### config.mk
export PLATFORM = asap7
export DESIGN_NAME = fp_rshift_seq
export DESIGN_NICKNAME = d
export VERILOG_FILES = /design/src/rtl/fpu_pkg.sv /design/src/rtl/fp_rshift_step.sv /design/src/rtl/fp_rshift_seq.sv
export SDC_FILE = /design/constraint.sdc
export NUM_CORES = 1
export LEC_CHECK = 0
export BUFFER_PORTS_ARGS = -buffer_cell BUFx2_ASAP7_75t_R
export CORE_ASPECT_RATIO = 0.75
export CORE_MARGIN = 2
export CORE_UTILIZATION = 50
export CORNER = TC
export CTS_CLUSTER_SIZE = 24
export DETAILED_ROUTE_END_ITERATION = 6
export PLACE_DENSITY = 0.84
export SLEW_MARGIN = 20
export SYNTH_ARGS = -nofsm -noshare
export SYNTH_HDL_FRONTEND = slang
export SYNTH_SLANG_ARGS = --single-unit
### constraint.sdc
# times in ps, capacitances in fF
create_clock -name clk -period 580 [get_ports clk]
set_clock_uncertainty 5 [all_clocks]
set_input_delay 87 -clock clk [delete_from_list [all_inputs] [get_ports clk]]
set_output_delay 87 -clock clk [all_outputs]
set_load 2 [all_outputs]
### src/rtl/fpu_pkg.sv
// +--------------------------------------------------------------------+
// | fpu_pkg : shared FPU opcodes, single-precision field sizes, states |
// | Rev 1.0                                                            |
// +--------------------------------------------------------------------+
`default_nettype none

package fpu_pkg;
  localparam logic [3:0] OP_LSHIFT   = 4'd7;
  localparam logic [3:0] OP_RSHIFT   = 4'd8;
  localparam int         EXP_W       = 8;
  localparam int         MANT_W      = 23;
  localparam logic [EXP_W-1:0] EXP_SPECIAL = 8'hFF;

  typedef struct packed {
    logic              sign;
    logic [EXP_W-1:0]  exp;
    logic [MANT_W-1:0] mant;
  } fp32_t;

  typedef enum logic [1:0] {
    IDLE  = 2'd0,
    SHIFT = 2'd1,
    DONE  = 2'd2
  } state_t;
endpackage

`default_nettype wire

### src/rtl/fp_rshift_step.sv
// +--------------------------------------------------------------------+
// | fp_rshift_step : one combinational divide-by-two step with sticky  |
// | Rev 1.0                                                            |
// +--------------------------------------------------------------------+
`default_nettype none

module fp_rshift_step
  import fpu_pkg::*;
(
  input  fp32_t val_in,
  input  logic  sticky_in,
  output fp32_t val_out,
  output logic  sticky_out
);

  always_comb begin
    val_out    = val_in;
    sticky_out = sticky_in;
    if (val_in.exp == EXP_SPECIAL) begin
      val_out = val_in;
    end else if (val_in.exp >= 8'd2) begin
      val_out.exp = val_in.exp - 8'd1;
    end else if (val_in.exp == 8'd1) begin
      // hidden bit becomes the top mantissa bit of the subnormal
      val_out.exp  = '0;
      val_out.mant = {1'b1, val_in.mant[MANT_W-1:1]};
      sticky_out   = sticky_in | val_in.mant[0];
    end else begin
      val_out.mant = val_in.mant >> 1;
      sticky_out   = sticky_in | val_in.mant[0];
    end
  end

endmodule

`default_nettype wire

### src/rtl/fp_rshift_seq.sv
// +--------------------------------------------------------------------+
// | fp_rshift_seq : sequential a / 2^shamt, one step per clock         |
// | Rev 1.0                                                            |
// +--------------------------------------------------------------------+
`default_nettype none

module fp_rshift_seq
  import fpu_pkg::*;
#(
  parameter logic [3:0] OPCODE = OP_RSHIFT,
  parameter int         SHW    = 5
) (
  input  logic           clk,
  input  logic           rst_n,
  input  logic           in_valid,
  output logic           in_ready,
  input  logic [31:0]    a,
  input  logic [3:0]     operation,
  input  logic [SHW-1:0] shamt,
  output logic           out_valid,
  input  logic           out_ready,
  output logic [31:0]    rshift_out,
  output logic           Underflow,
  output logic           Inexact
);

  state_t         state;
  state_t         next_state;
  fp32_t          work;
  fp32_t          step_val;
  logic           sticky;
  logic           step_sticky;
  logic [SHW-1:0] cnt;
  logic           transfer;
  logic           cnt_zero;

  assign transfer = in_valid & in_ready & (operation == OPCODE);
  assign cnt_zero = (cnt == '0);

  fp_rshift_step u_step (
    .val_in     (work),
    .sticky_in  (sticky),
    .val_out    (step_val),
    .sticky_out (step_sticky)
  );

  always_ff @(posedge clk or negedge rst_n) begin
    if (!rst_n) state <= IDLE;
    else        state <= next_state;
  end

  always_comb begin
    next_state = state;
    unique case (state)
      IDLE:    if (transfer) next_state = SHIFT;
      SHIFT:   if (cnt_zero) next_state = DONE;
      DONE:    if (out_ready) next_state = IDLE;
      default: next_state = IDLE;
    endcase
  end

  // in_ready is masked by rst_n so every output reads zero while reset is held
  always_comb begin
    in_ready  = (state == IDLE) & rst_n;
    out_valid = (state == DONE);
  end

  always_ff @(posedge clk or negedge rst_n) begin
    if (!rst_n) begin
      work       <= '0;
      sticky     <= 1'b0;
      cnt        <= '0;
      rshift_out <= '0;
      Underflow  <= 1'b0;
      Inexact    <= 1'b0;
    end else begin
      if (state == IDLE && transfer) begin
        work   <= a;
        cnt    <= shamt;
        sticky <= 1'b0;
      end else if (state == SHIFT) begin
        if (cnt_zero) begin
          rshift_out <= work;
          Inexact    <= sticky;
          Underflow  <= sticky & (work.exp == '0);
        end else begin
          work   <= step_val;
          sticky <= step_sticky;
          cnt    <= cnt - 1'b1;
        end
      end
    end
  end

endmodule

`default_nettype wire
### asap7_excerpts/config.mk
# Excerpt of asap7/config.mk
# The design's config.mk overrides what is set with ?=.
export DONT_USE_CELLS          = *x1p*_ASAP7* *xp*_ASAP7*
export DONT_USE_CELLS          += SDF* ICG*
export IO_PLACER_H             ?= M4
export IO_PLACER_V             ?= M5
export PLACE_DENSITY ?= 0.60
export MIN_ROUTING_LAYER       ?= M2
export MIN_CLK_ROUTING_LAYER   ?= M4
export MAX_ROUTING_LAYER       ?= M7
### asap7_excerpts/tech.lef
# Excerpt of asap7/lef/asap7_tech_1x_201209.lef
LAYER M2
  TYPE ROUTING ;
  DIRECTION HORIZONTAL ;
  WIDTH 0.018 ;
  PITCH 0.045 0.036 ;
END M2
LAYER M3
  TYPE ROUTING ;
  DIRECTION VERTICAL ;
  PITCH 0.036 ;
  WIDTH 0.018 ;
END M3
LAYER M4
  TYPE ROUTING ;
  DIRECTION HORIZONTAL ;
  PITCH 0.048 ;
  WIDTH 0.024 ;
END M4
LAYER M5
  TYPE ROUTING ;
  DIRECTION VERTICAL ;
  PITCH 0.048 ;
  WIDTH 0.024 ;
END M5
LAYER M6
  TYPE ROUTING ;
  DIRECTION HORIZONTAL ;
  PITCH 0.064 ;
  WIDTH 0.032 ;
END M6
LAYER M7
  TYPE ROUTING ;
  DIRECTION VERTICAL ;
  PITCH 0.064 ;
  WIDTH 0.032 ;
  TYPE ROUTING ;
  DIRECTION VERTICAL ;
END M7
# Excerpt of asap7/lef/asap7sc7p5t_28_R_1x_220121a.lef
SITE asap7sc7p5t
  CLASS CORE ;
  SIZE 0.054 BY 0.270 ;
END asap7sc7p5t
### asap7_excerpts/setRC.tcl
# Excerpt of asap7/setRC.tcl
# kohm/um and fF/um, for estimates until the routed wires are extracted.
set_layer_rc -layer M2 -resistance 4.62311E-02 -capacitance 1.84542E-01
set_layer_rc -layer M3 -resistance 3.63251E-02 -capacitance 1.53955E-01
set_layer_rc -layer M4 -resistance 2.03083E-02 -capacitance 1.89434E-01
set_layer_rc -layer M5 -resistance 1.93005E-02 -capacitance 1.71593E-01
set_layer_rc -layer M6 -resistance 1.18619E-02 -capacitance 1.76146E-01
set_layer_rc -layer M7 -resistance 1.25311E-02 -capacitance 1.47030E-01
set_wire_rc -signal -resistance 3.23151E-02 -capacitance 1.73323E-01
set_wire_rc -clock -resistance 5.13971E-02 -capacitance 1.44549E-01
### asap7_excerpts/cells.lib
/* An excerpt, not the whole library; the values are those that the flow read. It holds, for a
   selection of cell families, the type with the most instances after synthesis of the first run.
   Some cells of the worst setup path after layout of the first run are included. Some of that
   path's arcs have their delay table, with only the index points near the path's slews and loads.
   Where several tables fit an arc's edges, the slowest sets its delay; tables that set no delay on
   this path are left out. Units and nominal conditions, the same in each file, are given once.
   Other cells, attributes and tables are omitted. */
/* asap7/lib/NLDM/asap7sc7p5t_AO_RVT_TT_nldm_211120.lib.gz */
library (asap7sc7p5t_AO_RVT_TT_nldm_211120) {
  delay_model : table_lookup;
  capacitive_load_unit (1,ff);
  leakage_power_unit : "1pW";
  time_unit : "1ps";
  voltage_unit : "1V";
  nom_temperature : 25;
  nom_voltage : 0.7;
  operating_conditions (PVT_0P7V_25C) {
    process : 1;
    temperature : 25;
    voltage : 0.7;
  }
  lu_table_template (delay_template_7x7_x1) {
    variable_1 : input_net_transition;
    variable_2 : total_output_net_capacitance;
  }
  cell (AO21x1_ASAP7_75t_R) {
    area : 0.08748;
    pin (Y) {
      direction : output;
      function : "(A1 * A2) + (B)";
      max_capacitance : 46.08;
      timing () {
        related_pin : "B";
        timing_sense : positive_unate;
        timing_type : combinational;
        when : "(!A1 * A2)";
        cell_rise (delay_template_7x7_x1) {
          index_1 ("10, 20");
          index_2 ("0.72, 1.44");
          values ( \
            "15.5146, 18.6053", \
            "18.483, 21.5831" \
          );
        }
      }
    }
    pin (A1) {
      direction : input;
      capacitance : 0.556025;
    }
    pin (A2) {
      direction : input;
      capacitance : 0.57002;
    }
    pin (B) {
      direction : input;
      capacitance : 0.570737;
    }
  }
}
/* asap7/lib/NLDM/asap7sc7p5t_INVBUF_RVT_TT_nldm_220122.lib.gz */
library (asap7sc7p5t_INVBUF_RVT_TT_nldm_211120) {
  cell (INVx1_ASAP7_75t_R) {
    area : 0.04374;
    leakage_power () {
      value : 51.1588;
    }
    pin (Y) {
      direction : output;
      function : "!A";
      max_capacitance : 46.08;
    }
    pin (A) {
      direction : input;
      capacitance : 0.619928;
    }
  }
}
/* asap7/lib/NLDM/asap7sc7p5t_OA_RVT_TT_nldm_211120.lib.gz */
library (asap7sc7p5t_OA_RVT_TT_nldm_211120) {
  lu_table_template (delay_template_7x7_x1) {
    variable_1 : input_net_transition;
    variable_2 : total_output_net_capacitance;
  }
  cell (OA211x2_ASAP7_75t_R) {
    area : 0.11664;
    pin (Y) {
      direction : output;
      function : "(A1 * B * C) + (A2 * B * C)";
      max_capacitance : 92.16;
      timing () {
        related_pin : "A2";
        timing_sense : positive_unate;
        timing_type : combinational;
        cell_rise (delay_template_7x7_x1) {
          index_1 ("40, 80, 160");
          index_2 ("1.44, 2.88");
          values ( \
            "35.6082, 39.7212", \
            "43.3734, 47.622", \
            "53.8112, 58.2052" \
          );
        }
      }
    }
    pin (A1) {
      direction : input;
      capacitance : 0.488092;
    }
    pin (A2) {
      direction : input;
      capacitance : 0.516908;
    }
    pin (B) {
      direction : input;
      capacitance : 0.393812;
    }
    pin (C) {
      direction : input;
      capacitance : 0.404454;
    }
  }
  cell (OA21x2_ASAP7_75t_R) {
    area : 0.10206;
    leakage_power () {
      value : 177.822;
    }
    pin (Y) {
      direction : output;
      function : "(A1 * B) + (A2 * B)";
      max_capacitance : 92.16;
    }
    pin (A1) {
      direction : input;
      capacitance : 0.554684;
    }
    pin (A2) {
      direction : input;
      capacitance : 0.584891;
    }
    pin (B) {
      direction : input;
      capacitance : 0.572654;
    }
  }
}
/* asap7/lib/NLDM/asap7sc7p5t_SEQ_RVT_TT_nldm_220123.lib */
library (asap7sc7p5t_SEQ_RVT_TT_nldm_220123) {
  lu_table_template (delay_template_7x7) {
    variable_1 : input_net_transition;
    variable_2 : total_output_net_capacitance;
  }
  cell (DFFASRHQNx1_ASAP7_75t_R) {
    area : 0.37908;
    leakage_power () {
      value : 288.555;
    }
    pin (QN) {
      direction : output;
      function : "IQN";
      max_capacitance : 46.08;
      timing () {
        related_pin : "CLK";
        timing_sense : non_unate;
        timing_type : rising_edge;
        cell_rise (delay_template_7x7) {
          index_1 ("20, 40, 80");
          index_2 ("1.44, 2.88, 5.76");
          values ( \
            "61.5683, 70.0939, 84.197", \
            "67.1315, 75.668, 89.7751", \
            "75.034, 83.5705, 97.6775" \
          );
        }
      }
    }
    pin (CLK) {
      direction : input;
      capacitance : 0.462899;
    }
    pin (D) {
      direction : input;
      capacitance : 0.561679;
    }
    pin (RESETN) {
      direction : input;
      capacitance : 0.73979;
    }
    pin (SETN) {
      direction : input;
      capacitance : 1.07945;
    }
    ff (IQN,IQNN) {
      clear : "!SETN";
      clocked_on : "CLK";
      next_state : "!D";
      preset : "!RESETN";
    }
  }
}
/* asap7/lib/NLDM/asap7sc7p5t_SIMPLE_RVT_TT_nldm_211120.lib.gz */
library (asap7sc7p5t_SIMPLE_RVT_TT_nldm_211120) {
  lu_table_template (delay_template_7x7_x1) {
    variable_1 : input_net_transition;
    variable_2 : total_output_net_capacitance;
  }
  cell (AND3x1_ASAP7_75t_R) {
    area : 0.08748;
    leakage_power () {
      value : 100.76;
    }
    pin (Y) {
      direction : output;
      function : "(A * B * C)";
      max_capacitance : 46.08;
    }
    pin (A) {
      direction : input;
      capacitance : 0.589755;
    }
    pin (B) {
      direction : input;
      capacitance : 0.553015;
    }
    pin (C) {
      direction : input;
      capacitance : 0.55229;
    }
  }
  cell (AND5x2_ASAP7_75t_R) {
    area : 0.2916;
    pin (Y) {
      direction : output;
      function : "(A * B * C * D * E)";
      max_capacitance : 368.64;
      timing () {
        related_pin : "B";
        timing_sense : positive_unate;
        timing_type : combinational;
        cell_rise (delay_template_7x7_x1) {
          index_1 ("20, 40, 80");
          index_2 ("5.76, 11.52");
          values ( \
            "48.5044, 61.6299", \
            "53.0613, 66.2422", \
            "60.2541, 73.6135" \
          );
        }
      }
    }
    pin (A) {
      direction : input;
      capacitance : 0.997415;
    }
    pin (B) {
      direction : input;
      capacitance : 0.948971;
    }
    pin (C) {
      direction : input;
      capacitance : 0.977818;
    }
    pin (D) {
      direction : input;
      capacitance : 0.947618;
    }
    pin (E) {
      direction : input;
      capacitance : 0.934934;
    }
  }
  cell (NAND2x1_ASAP7_75t_R) {
    area : 0.08748;
    leakage_power () {
      value : 91.2355;
    }
    pin (Y) {
      direction : output;
      function : "(!A) + (!B)";
      max_capacitance : 46.08;
    }
    pin (A) {
      direction : input;
      capacitance : 0.990183;
    }
    pin (B) {
      direction : input;
      capacitance : 0.990331;
    }
  }
  cell (NAND2x2_ASAP7_75t_R) {
    area : 0.1458;
    pin (Y) {
      direction : output;
      function : "(!A) + (!B)";
      max_capacitance : 92.16;
      timing () {
        related_pin : "A";
        timing_sense : negative_unate;
        timing_type : combinational;
        cell_rise (delay_template_7x7_x1) {
          index_1 ("40, 80, 160");
          index_2 ("11.52, 23.04, 46.08");
          values ( \
            "43.7188, 66.3631, 112.205", \
            "58.3173, 81.7271, 126.992", \
            "80.5302, 110.895, 157.637" \
          );
        }
      }
    }
    pin (A) {
      direction : input;
      capacitance : 1.92205;
    }
    pin (B) {
      direction : input;
      capacitance : 2.03952;
    }
  }
  cell (NOR3x2_ASAP7_75t_R) {
    area : 0.2916;
    pin (Y) {
      direction : output;
      function : "(!A * !B * !C)";
      max_capacitance : 92.16;
      timing () {
        related_pin : "C";
        timing_sense : negative_unate;
        timing_type : combinational;
        cell_fall (delay_template_7x7_x1) {
          index_1 ("20, 40");
          index_2 ("5.76, 11.52, 23.04, 46.08");
          values ( \
            "24.6002, 34.3938, 53.3302, 91.0878", \
            "31.8341, 41.7096, 60.5211, 98.3551" \
          );
        }
      }
    }
    pin (A) {
      direction : input;
      capacitance : 2.66285;
    }
    pin (B) {
      direction : input;
      capacitance : 2.60414;
    }
    pin (C) {
      direction : input;
      capacitance : 2.40228;
    }
  }
}
# Word-level counts from Yosys, hierarchy flattened

Cells that the tools add are included.

Bits in registers: 74
Bits of input ports: 45
Output and inout port bits: 36
Logic and storage cells: 60

$add $sub $neg: 2
Order comparisons: 1
Equality and inequality tests: 11
Muxes and demuxes: 20
Bitwise gates (word level): 6
Reduce and logical (&&, ||, !) cells: 11

Operators with widths:

| operator                                               | count |
|---|---|
| 2-to-1 mux 31 bit                                      | 3 |
| 2-to-1 mux 23 bit                                      | 2 |
| 2-to-1 mux 32 bit                                      | 1 |
| 2-to-1 mux 8 bit                                       | 2 |
| 2-to-1 mux 5 bit                                       | 3 |
| == test 8 x 1 -> 1 bit (second input constant)         | 1 |
| == test 8 bit (second input constant)                  | 1 |
| >= comparator 8 x 2 -> 1 bit (second input constant)   | 1 |
| zero test 8 bit                                        | 1 |
| inequality test 2 bit (second input constant)          | 4 |
| AND reduction 4 bit                                    | 2 |
| subtractor 8 x 1 -> 8 bit (second input constant)      | 1 |
| 2-to-1 mux 2 bit                                       | 3 |
| case mux 2 bit (3 select lines)                        | 1 |
| AND reduction 3 bit                                    | 2 |
| zero test 5 bit                                        | 1 |
| 2-to-1 mux 1 bit                                       | 5 |
| subtractor 5 x 1 -> 5 bit (second input constant)      | 1 |
| bitwise AND 1 bit                                      | 4 |
| == test 4 bit (second input constant)                  | 1 |
| inequality test 2 x 1 -> 1 bit (second input constant) | 2 |
| nonzero test 3 bit                                     | 1 |
| == test 2 x 1 -> 1 bit (second input constant)         | 1 |
| == test 2 bit (second input constant)                  | 1 |
| other kinds (6)                                        | 6 |

# Logic depth before layout (Yosys ltp)

Gate-level depths: netlist of the first run.

Depth after elaboration: 7
Gate-level depth with buffers: 7
Mapped depth without buffers: 5

# Cells and area by module

A second synthesis of the first run with hierarchy kept.

Cells, all modules: 504
Area total of the unflattened synthesis: 74.256 um^2

Modules (own cells, without submodules):

| module         | instances | cells each | area each (um^2) | sequential area each (um^2) |
|---|---|---|---|---|
| fp_rshift_seq  | 1         | 421        | 65.581           | 28.052 |
| fp_rshift_step | 1         | 83         | 8.675            | 0.000 |

# Worst setup path after synthesis of the first run

No wires, ideal clock.

Path type: reg2reg
From: reg work[27] in the netlist's numbering
To: reg work[30] in the netlist's numbering
Library setup time: 28.2 ps
Data arrival time: 244.7 ps
Data required time: 546.8 ps
Slack: 302.1 ps
Stages on the path, launching flop included: 7
Buffers on the path: 1
Clock period less this slack: 277.9 ps
Path through: DFFASRHQNx1 OR4x1 OR5x1 AND3x2 BUFx6f AND3x1 OAI22x1

Cells in the longest elaborated chain, start to end: 6
Elaborated cells on any way between the ends: 12
Classes of those cells: add/sub: 1; order compare: 1; eq/ne: 3; mux: 5; reduce/logical: 2

Ends and longest elaborated chain:

| item                                                                      | RTL line                                   | RTL |
|---|---|---|
| from (decl)                                                               | fp_rshift_seq.sv:29                        | `fp32_t work;` |
| from (signal assigned)                                                    | fp_rshift_seq.sv:87                        | `work <= step_val;` |
| subtractor 8 x 1 -> 8 bit or >= comparator 8 x 2 -> 1 bit (tied branches) | fp_rshift_step.sv:22, fp_rshift_step.sv:21 |  |
| 2-to-1 mux 8 bit                                                          | fp_rshift_step.sv:21                       | `end else if (val_in.exp >= 8'd2) begin` |
| 2-to-1 mux 31 bit                                                         | fp_rshift_step.sv:19                       | `if (val_in.exp == EXP_SPECIAL) begin` |
| 2-to-1 mux 31 bit                                                         | fp_rshift_seq.sv:82                        | `if (cnt_zero) begin` |
| 2-to-1 mux 31 bit                                                         | fp_rshift_seq.sv:81                        | `end else if (state == SHIFT) begin` |
| 2-to-1 mux 32 bit                                                         | fp_rshift_seq.sv:77                        | `if (state == IDLE && transfer) begin` |

Several ways; a longest one is shown, not always the timed one. The select of a mux whose other input is x is not followed.
A chain may end at the register's enable or synchronous reset.

# Worst setup path after layout of the first run

From: reg cnt[1]
To: reg work[21] in the netlist's numbering

Cells in the longest elaborated chain, start to end: 3

Ends and longest elaborated chain:

| item                                            | RTL line            | RTL |
|---|---|---|
| from (decl)                                     | fp_rshift_seq.sv:33 | `logic [SHW-1:0] cnt;` |
| from (signal assigned)                          | fp_rshift_seq.sv:79 | `cnt <= shamt;` |
| from (signal assigned)                          | fp_rshift_seq.sv:89 | `cnt <= cnt - 1'b1;` |
| zero test 5 bit                                 | fp_rshift_seq.sv:38 | `assign cnt_zero = (cnt == '0);` |
| inequality test 2 x 1 -> 1 bit (no source line) | -                   |  |
| AND reduction 4 bit (no source line)            | -                   |  |

No other way between the ends.

# Use of the excerpt's cells after synthesis of the first run

Cells by type:

| cell type                     | count | area (um^2) |
|---|---|---|
| DFFASRHQNx1                   | 74    | 28.052 |
| INVx1                         | 45    | 1.968 |
| NAND2x1                       | 36    | 3.149 |
| OA21x2                        | 35    | 3.572 |
| AND3x1                        | 34    | 2.974 |
| AO21x1                        | 34    | 2.974 |
| AND5x2                        | 2     | 0.583 |
| NOR3x2                        | 1     | 0.292 |
| NAND2x2                       | 1     | 0.146 |
| OA211x2                       | 1     | 0.117 |
| types not in the excerpt (25) | 99    | 12.276 |
| all cells                     | 362   | 56.104 |

# Worst setup path after layout of the first run, arc by arc

Loads are pin plus wire capacitance. Wire resistance can move a delay away from a plain table lookup.

Path type: reg2reg
Clock arrival at the launching flip-flop: 64.5 ps

Arcs:

| cell type   | timing arc | edge in and out | input wire delay (ps) | slew at the input (ps) | load (fF) | cell delay (ps) | output arrival (ps) |
|---|---|---|---|---|---|---|---|
| DFFASRHQNx1 | CLK->QN    | rise->rise      | 0.0                   | 25.1                   | 3.73      | 75.6            | 140.1 |
| AND5x2      | B->Y       | rise->rise      | 0.3                   | 47.6                   | 4.28      | 50.8            | 191.2 |
| NOR3x2      | C->Y       | rise->fall      | 0.5                   | 29.4                   | 21.86     | 51.3            | 243.1 |
| NAND2x2     | A->Y       | fall->rise      | 4.3                   | 98.7                   | 24.53     | 89.0            | 336.4 |
| OA211x2     | A2->Y      | rise->rise      | 7.0                   | 133.3                  | 0.82      | 48.4            | 391.9 |
| AO21x1      | B->Y       | rise->rise      | 0.1                   | 14.9                   | 0.87      | 17.6            | 409.5 |

Data arrival time: 409.6 ps
Data required time: 622.0 ps
Slack: 212.4 ps

==> results.ini, run 1 <==
[setup_path]
criticalPathCategory = reg2reg
slowest_delay_ps = 89
crit_required_ps = 622
path_buf_inv = 0
worstPathMaxFanout = 28
startpoint_type = register
cpMaxStageDelayCell = NAND2x2
cpLargestDelayFamily = simple AND/OR/NAND/NOR gates
setup.worst_path.end_class = register
worstPathArrival_ps = 410
path_cells = AND5x2 > NOR3x2 > NAND2x2 > OA211x2 > AO21x1

[die]
rows = 33
start_util_pct = 51.8
die_w_um = 16.2
die-area_sq_um = 214
core_area_sq_um = 108
die_height_um = 13.2
ios = 81

[final_layout]
fin_nets = 547
synthToLayoutAreaGrowth_pct = 19.0
drive_gt1_share_pct = 31.8
design_area_sq_um = 66.8
post-route-util_pct = 61.7
diodes = 0

[global_routing]
track_usage_pct = 6.79
grt_pass1_wl_um = 1890
grt_pass1_vias = 3635
grt_overflow_total = 0
grt_max_degree = 69

[detailed_routing]
drtIter0Drc = 75
vias_per_cell = 6.90
vias = 3952
ant_nets = 0
dr.pass1.iters = 3
routed_wirelength_um = 1180
post_drt_wl_per_cell_um = 2.06
drc = 0

[placement]
dp_hpwl_um = 863
placed_area_sq_um = 64.9
gp_congestion = 0.539
port_buffers = 80

[sta]
rsz0062_at_grt = false
setup-tns-final_ps = 0
period_share_pct = 63.4
setup_viol = 0
max_freq_mhz = 2720
finalCriticalPeriod_ps = 368
worst_pin_slew_ps = 213
hold_viol = 0
slew_violations = 0
relSlewSlack_pct = 33.5

[synth]
syn_area_sq_um = 56.1
ys_ff_latch = 74
synth_cell_types = 35
syn_inst = 362
ys_seq_area_share_pct = 50.0
synth_area_leaders = DFFASRHQNx1 50%, AOI211x1 7.2%, OA21x2 6.4%
synthDominantCellAreaShare_pct = 50.0
synth_area_leader_cell = DFFASRHQNx1
synth-warning-count = 1
syn_area_per_cell_sq_um = 0.155

[cts]
clockRootBuffer = BUFx4
h-tree-depth = 3
cts_resized = 0
cts_tree = built
cts.sinks = 74
cts.path.max_buffers = 2
clkTransAtPathRegs_ps = 25
insertion_delay_ps = 65
numCtsBuffers = 9
postCtsSetupBuffers = 0
holdBufCountCts = 0

[power_and_ir_drop]
powerDensity_nw_per_um2 = 10400
ir_drop_v = 0.00248
power_uw = 692
p_leak_uw = 0.0426

[hold_path]
hp-class = in2async

[job]
cap_violations = 0

[status]
outcome = complete, no violations

[power breakdown]
group | internal (uW) | switching, uW
clock | 53.1 | 56.8
combinational | 141 | 124
sequential | 250 | 66.9
[area by class of cell]
class	count	area [sq um]
inverter	45	1.97
timing repair buffer	82	6.01
clock inverter	4	0.365
tap	66	1.92
multi-input combinational	216	23.7
fill	562	41.5
clock buffer	12	1.53
sequential	74	28.1
tie	74	3.24
[metal layers]
layer | GRT usage [%] | vias up | share of wire (%) | wire length (um)
M1 | - | 1436 | - | -
M2 | 15.2 | 2156 | 36 | 421
M3 | 12.4 | 292 | 46 | 542
M4 | 3.22 | 68 | 13 | 152
M5 | 2.65 | 0 | 5.3 | 63
M6 | 0 | 0 | 0 | 0
M7 | 0 | - | 0 | 0
[synth_stat cells]
library cell,number
AND2x2,5
AND2x4,1
AND3x1,34
AND3x2,1
AND3x4,1
AND4x1,4
AND5x1,2
AND5x2,2
AO21x1,34
AO221x1,2
AO33x2,1
AOI211x1,23
AOI21x1,5
BUFx2,14
BUFx3,6
BUFx4f,2
BUFx6f,4
DFFASRHQNx1,74
INVx1,45
NAND2x1,36
NAND2x2,1
NAND3x1,1
NOR2x1,3
NOR3x2,1
OA211x2,1
OA21x2,35
OA22x2,5
OAI21x1,3
OAI22x1,1
OR2x2,4
OR3x1,2
OR4x1,2
OR5x1,1
TIEHIx1,1
XNOR2x2,5
[through the flow]
stage,std cells,hold WS [ps],setup slack [ps]
after floorplan,435,49.8,302
after global placement,557,51.8,231
after detailed placement,557,53.7,225
after CTS,573,31.9,222
after global routing,573,29.7,210
final,573,31.6,212
[logic make-up (layout without fill, tap and decap cells)]
| kind of cell | after synthesis | in the layout | share of synthesized area, % |
|---|---|---|---|
| AOI/OAI and AO/OA | 110 | 110 | 23.1 |
| other | 1 | 74 | 0.0780 |
| and+or+nand+nor | 101 | 101 | 17.7 |
| buffers and inverters | 71 | 143 | 7.72 |
| xor gates and xnor gates | 5 | 5 | 1.43 |
| DFF | 74 | 74 | 50.0 |
[path summary, 6_finish.rpt]
check	depth (start not counted)	slack, ps	to	from
setup / recovery	5	212	work[21]$_DFFE_PN0P_	cnt[1]$_DFFE_PN0P_
hold / removal	1	32	rshift_out[9]$_DFFE_PN0P_	rst_n
setup reg to reg	5	212	work[21]$_DFFE_PN0P_	cnt[1]$_DFFE_PN0P_
hold reg to reg	1	52	work[31]$_DFFE_PN0P_	work[31]$_DFFE_PN0P_
max in group asynchronous	2	408	state[1]$_DFFE_PN0P_	rst_n
min in group clk	2	35	work[7]$_DFFE_PN0P_	a[7]
[flip-flops by register name, indices dropped and copies added, names as in the netlist]
register,cells
Inexact,1
Underflow,1
cnt,5
rshift_out,32
state,2
sticky,1
work,32
[cell usage in the layout, fill, tap and decap left out]
cell type    instances
AND2x2               5
AND2x4               1
AND3x1              34
AND3x2               1
AND3x4               1
AND4x1               4
AND5x1               2
AND5x2               2
AO21x1              34
AO221x1              2
AO33x2               1
AOI211x1            23
AOI21x1              5
BUFx10               3
BUFx2               80
BUFx3                2
BUFx4                9
DFFASRHQNx1         74
INVx1               45
INVx3                1
INVx4                1
INVx5                2
NAND2x1             36
NAND2x2              1
NAND3x1              1
NOR2x1               3
NOR3x2               1
OA211x2              1
OA21x2              35
OA22x2               5
OAI21x1              3
OAI22x1              1
OR2x2                4
OR3x1                2
OR4x1                2
OR5x1                1
TIEHIx1             74
XNOR2x2              5
No activity file was read; power rests on OpenSTA's default activity.
==> run 2: changes to the inputs <==
ABC_AREA = 1   (was default)
PLACE_DENSITY = 0.86   (was 0.84)
clock period = 334 ps   (was 580 ps; I/O delays follow)
==> results.ini, run 2 <==
[die]
core_area_sq_um = 123
die_w_um = 17.1
rows = 35
die-area_sq_um = 236
ios = 81
start_util_pct = 52.1
die_height_um = 13.8

[setup_path]
startpoint_type = register
worstPathArrival_ps = 357
cpMaxStageDelayCell = DFFASRHQNx1
criticalPathCategory = reg2reg
slowest_delay_ps = 85
crit_required_ps = 376
cpLargestDelayFamily = simple AND/OR/NAND/NOR gates
setup.worst_path.end_class = register
path_cells = NAND2x2 > NOR2x1 > AOI21x1 > INVx1 > NAND2x1 > NOR2x1 > AOI21x1
worstPathMaxFanout = 6
path_buf_inv = 1

[synth]
post-synth-top-count-cell = INVx1
synth_area_leader_cell = DFFASRHQNx1
async_flop_share_pct = 100
synth-warning-count = 1
syn_area_per_cell_sq_um = 0.139
syn_inst = 460
ys.flop_type = DFFASRHQNx1
syn_area_sq_um = 64.1
netlist_top_cells_count = 79 x INVx1, 74 x DFFASRHQNx1, 60 x NOR2x1, 43 x NAND2x1, 41 x OAI21x1
synth_area_leaders = DFFASRHQNx1 44%, NAND3x1 8.8%, NOR2x1 8.2%
ys_seq_area_share_pct = 43.8
synth_cell_types = 27
synthDominantCellAreaShare_pct = 43.8
ys_ff_latch = 74

[detailed_routing]
drc = 0
vias_per_cell = 6.40
post_drt_wl_per_cell_um = 1.86
routed_wirelength_um = 1310
drtIter0Drc = 139
ant_nets = 0
dr.pass1.iters = 3
vias = 4511

[cts]
numCtsBuffers = 9
cts.path.max_buffers = 2
cts.sinks = 74
cts_tree = built
postCtsSetupBuffers = 0
clkTransAtPathRegs_ps = 24
insertion_delay_ps = 65
clockRootBuffer = BUFx4
h-tree-depth = 3

[status]
outcome = complete, no violations

[placement]
dp_hpwl_um = 1020
port_buffers = 80
dp_slack_ps = 15.8
dpl.cell_count = 674
gp_congestion = 0.563
placed_area_sq_um = 74.5

[final_layout]
fin_cells = 705
fin_nets = 675
diodes = 0
design_area_sq_um = 77.6
layout_commonest_cell = BUFx2
top_regs = rshift_out x32, work x32, cnt x5
drive_gt1_share_pct = 22.8
synthToLayoutAreaGrowth_pct = 21.0
final_cell_mix = 96 x BUFx2, 79 x INVx1, 74 x DFFASRHQNx1, 74 x TIEHIx1, 60 x NOR2x1

[power_and_ir_drop]
powerDensity_nw_per_um2 = 14500
power_uw = 1130
p_leak_uw = 0.0540
ir_drop_v = 0.00367

[job]
cap_violations = 0

[global_routing]
grt_max_degree = 75
track_usage_pct = 6.78
grt_overflow_total = 0
grt_pass1_vias = 4060
grt_pass1_wl_um = 2050

[sta]
setup_ws_ps = 18.6
finalCriticalPeriod_ps = 315
hold_viol = 0
worst_pin_slew_ps = 160
setup-tns-final_ps = 0
period_share_pct = 94.4
max_freq_mhz = 3170
relSlewSlack_pct = 49.9
setup_viol = 0
slew_violations = 0
rsz0062_at_grt = false

[hold_path]
hp-class = in2reg

run 2: cell types whose count changed in the layout (fill, tap and decap cells not counted), moves of 4 or more:
cell      previous run  this run
BUFx3                2        10
BUFx2               80        96
XOR2x2               0         6
OA21x2              35         1
OA22x2               5         0
AOI21x1              5        22
NAND3x1              1        35
OAI21x1              3        41
INVx1               45        79
NAND2x1             36        43
AOI211x1            23         1
NOR2x1               3        60
AND4x1               4         0
AND3x1              34        19
run 2: path summary, 6_finish.rpt:
kind	from	endpoint	slack, ps	depth (start not counted)
max	cnt[0]$_DFFE_PN0P_	cnt[2]$_DFFE_PN0P_	19	7
min	a[3]	work[3]$_DFFE_PN0P_	2	3
max reg2reg	cnt[0]$_DFFE_PN0P_	cnt[2]$_DFFE_PN0P_	19	7
min reg2reg	sticky$_DFFE_PN0P_	sticky$_DFFE_PN0P_	58	1
max in group asynchronous	rst_n	rshift_out[14]$_DFFE_PN0P_	260	2
min in group asynchronous	rst_n	work[27]$_DFFE_PN0P_	9	2
run 2: routing by layer:
layer / wire, um / vias up / track usage [%]
M1: - / 1710 / -
M2: 494 / 2464 / 15.9
M3: 587 / 276 / 12.0
M4: 172 / 61 / 3.50
M5: 54 / 0 / 2.20
M6: 0 / 0 / 0
M7: 0 / - / 0
run 2: area by class of cell:
cell class,instances,area [sq um]
clock buffer,12,1.40
clock inverter,4,0.583
fill,621,45.4
inverter,81,3.57
multi-input combinational,282,30.5
sequential,74,28.1
tap,70,2.04
tie,74,3.24
timing repair buffer,108,8.24
run 2: what timing repair did:
item	in CTS	in global routing
hold endpoints to repair	9	6
gates resized for setup	0	1
endpoints found under the setup margin	0	6
hold buffers	9	6
run 2: kinds of logic after synthesis:
logic type / count (synthesis) / share of synthesized area (%)
xor gates and xnor gates: 8 / 2.00
AOI/OAI and AO/OA: 103 / 17.1
and+or+nand+nor: 171 / 28.3
buffers and inverters: 103 / 8.73
DFF: 74 / 43.8
other: 1 / 0.0682
run 2: per-stage QoR:
stage / utilization (%) / hold slack, ps
global placement: 60.5 / 57.8
floorplan: - / 23.9
global route: 63.1 / 0.0884
finish: 63.1 / 2.40
CTS: 62.7 / 0.101
detailed placement: 60.5 / 59.3
run 2: where the power goes:
| group | internal [uW] | switching (uW) |
|---|---|---|
| registers | 327 | 84.9 |
| clock network | 83.0 | 98.8 |
| logic | 223 | 312 |
run 2: worst reg2reg max path, stage by stage, from the launching register on:
cell,delay [ps]
DFFASRHQNx1,85
NAND2x2,32
NOR2x1,21
AOI21x1,48
INVx1,36
NAND2x1,38
NOR2x1,20
AOI21x1,15
==> run 3: changes to the inputs <==
PLACE_DENSITY = 0.82   (was 0.86)
SYNTH_HIERARCHICAL = 1   (was default)
SYNTH_MINIMUM_KEEP_SIZE = 0   (was default)
clock period = 360 ps   (was 334 ps; I/O delays follow)
==> results.ini, run 3 <==
[synth]
synth-warning-count = 33
netlist_top_cells_count = 142 x INVx1, 87 x OAI21x1, 77 x NOR2x1, 74 x DFFASRHQNx1
async_flop_share_pct = 100
ys_ff_latch = 74
syn_area_sq_um = 78.6
synth_area_leaders = DFFASRHQNx1 36%, OAI21x1 13%, NOR2x1 8.6%
synthDominantCellAreaShare_pct = 35.7
synth_area_leader_cell = DFFASRHQNx1
post-synth-top-count-cell = INVx1
syn_inst = 607
ys.flop_type = DFFASRHQNx1
syn_area_per_cell_sq_um = 0.129
ys_seq_area_share_pct = 35.7
synth_cell_types = 32

[die]
die_height_um = 14.9
die_w_um = 18.5
ios = 81
rows = 39
core_area_sq_um = 152
start_util_pct = 51.8
die-area_sq_um = 274

[job]
cap_violations = 0

[placement]
dp_slack_ps = 15.0
dp_hpwl_um = 1130
gp_congestion = 0.541
port_buffers = 80
dpl.cell_count = 817

[global_routing]
grt_overflow_total = 0
grt_pass1_wl_um = 2510
track_usage_pct = 6.92
grt_pass1_vias = 5144
grt_max_degree = 75

[final_layout]
post-route-util_pct = 58.8
diodes = 0
fin_nets = 800
synthToLayoutAreaGrowth_pct = 13.7
top_regs = rshift_out x32, work x32, cnt x5
drive_gt1_share_pct = 25.9
layout_commonest_cell = INVx1
fin_cells = 838
final_cell_mix = 142 x INVx1, 87 x OAI21x1, 83 x BUFx2

[cts]
clkTransAtPathRegs_ps = 23
numCtsBuffers = 9
cts_tree = built
h-tree-depth = 3
insertion_delay_ps = 66
cts.sinks = 74
cts.path.max_buffers = 2
clockRootBuffer = BUFx4

[sta]
hold_viol = 0
slew_violations = 0
period_share_pct = 95.4
setup-tns-final_ps = 0
max_freq_mhz = 2910
setup_ws_ps = 16.5
relSlewSlack_pct = 56.7
finalCriticalPeriod_ps = 343
worst_pin_slew_ps = 139
setup_viol = 0
rsz0062_at_grt = false

[setup_path]
path_cells = INVx1 > NOR2x2 > NAND2x2 > NOR2x2 > BUFx3 > AOI21x1 > AND2x2 > OAI21x1 > NAND2x2
cpMaxStageDelayCell = DFFASRHQNx1
slowest_delay_ps = 71
worstPathArrival_ps = 387
worstPathMaxFanout = 12
crit_required_ps = 403
criticalPathCategory = reg2reg
regToRegSetupSlack_ps = 17
setup.worst_path.end_class = register
startpoint_type = register

[detailed_routing]
vias = 5232
drc = 0
vias_per_cell = 6.24
post_drt_wl_per_cell_um = 1.81
routed_wirelength_um = 1510
drtIter0Drc = 97
dr.pass1.iters = 4
ant_nets = 0

[power_and_ir_drop]
ir_drop_v = 0.00400
p_leak_uw = 0.0662
powerDensity_nw_per_um2 = 14600
power_uw = 1300

[status]
outcome = complete, no violations

[hold_path]
hp-class = in2reg

==> run 3: kinds of logic after synthesis <==
| logic type | Yosys count | synth area share (%) |
|---|---|---|
| other | 1 | 0.0557 |
| AOI/OAI and AO/OA | 134 | 18.8 |
| xor gates and xnor gates | 3 | 0.612 |
| buffers and inverters | 178 | 13.7 |
| and+or+nand+nor | 217 | 31.1 |
| DFF | 74 | 35.7 |
==> run 3: power breakdown <==
part	switching, uW	total [uW]	internal (uW)
logic	473	771	297
clock network	90.9	172	81.4
registers	58.4	360	301
==> run 3: through the flow <==
step / hold slack [ps] / instance area (sq um)
floorplan: 27.8 / 81.8
global placement: 58.3 / 87.1
detailed placement: 58.7 / 87.1
CTS: 0.799 / 88.9
global route: 0.910 / 89.3
finish: 5.05 / 89.3
==> run 3: what timing repair did <==
action / in CTS / in global routing
endpoints found under the hold margin: 0 / 2
setup buffers: 0 / 3
hold buffers: 0 / 2
gates resized for setup: 0 / 0
setup endpoints to repair: 0 / 23
==> run 3: area by class of cell <==
class                   count  area, sq um
multi-input cells         354         39.7
repair buffers             96         7.67
tie cells                  74         3.24
flip-flops and latches     74         28.1
fillers                   813         62.5
clock buffers              13         1.55
well taps                  78         2.27
inverters                 146         6.60
clock inverters             3        0.248
==> run 3: worst paths after layout <==
check,startpoint,endpoint,cells past startpoint
max,work[26]$_DFFE_PN0P_,work[23]$_DFFE_PN0P_,9
min,out_ready,state[1]$_DFFE_PN0P_,3
max reg2reg,work[26]$_DFFE_PN0P_,work[23]$_DFFE_PN0P_,9
min reg2reg,sticky$_DFFE_PN0P_,sticky$_DFFE_PN0P_,1
max in group asynchronous,rst_n,cnt[3]$_DFFE_PN0P_,2
min in group asynchronous,rst_n,rshift_out[18]$_DFFE_PN0P_,2
==> run 3: per-layer routing <==
layer	global-route usage, %	wire length [um]	vias up
M1	-	-	2051
M2	15.3	572	2845
M3	13.5	733	289
M4	3.31	166	47
M5	1.64	41	0
M6	0.0439	0	0
M7	0.0205	0	-
==> run 3: critical path: cells and delay by family (launching register included) <==
kind	cells	cell delay, ps
flops	1	71
compound gates	2	28
buf+inv	2	74
simple gates	5	146
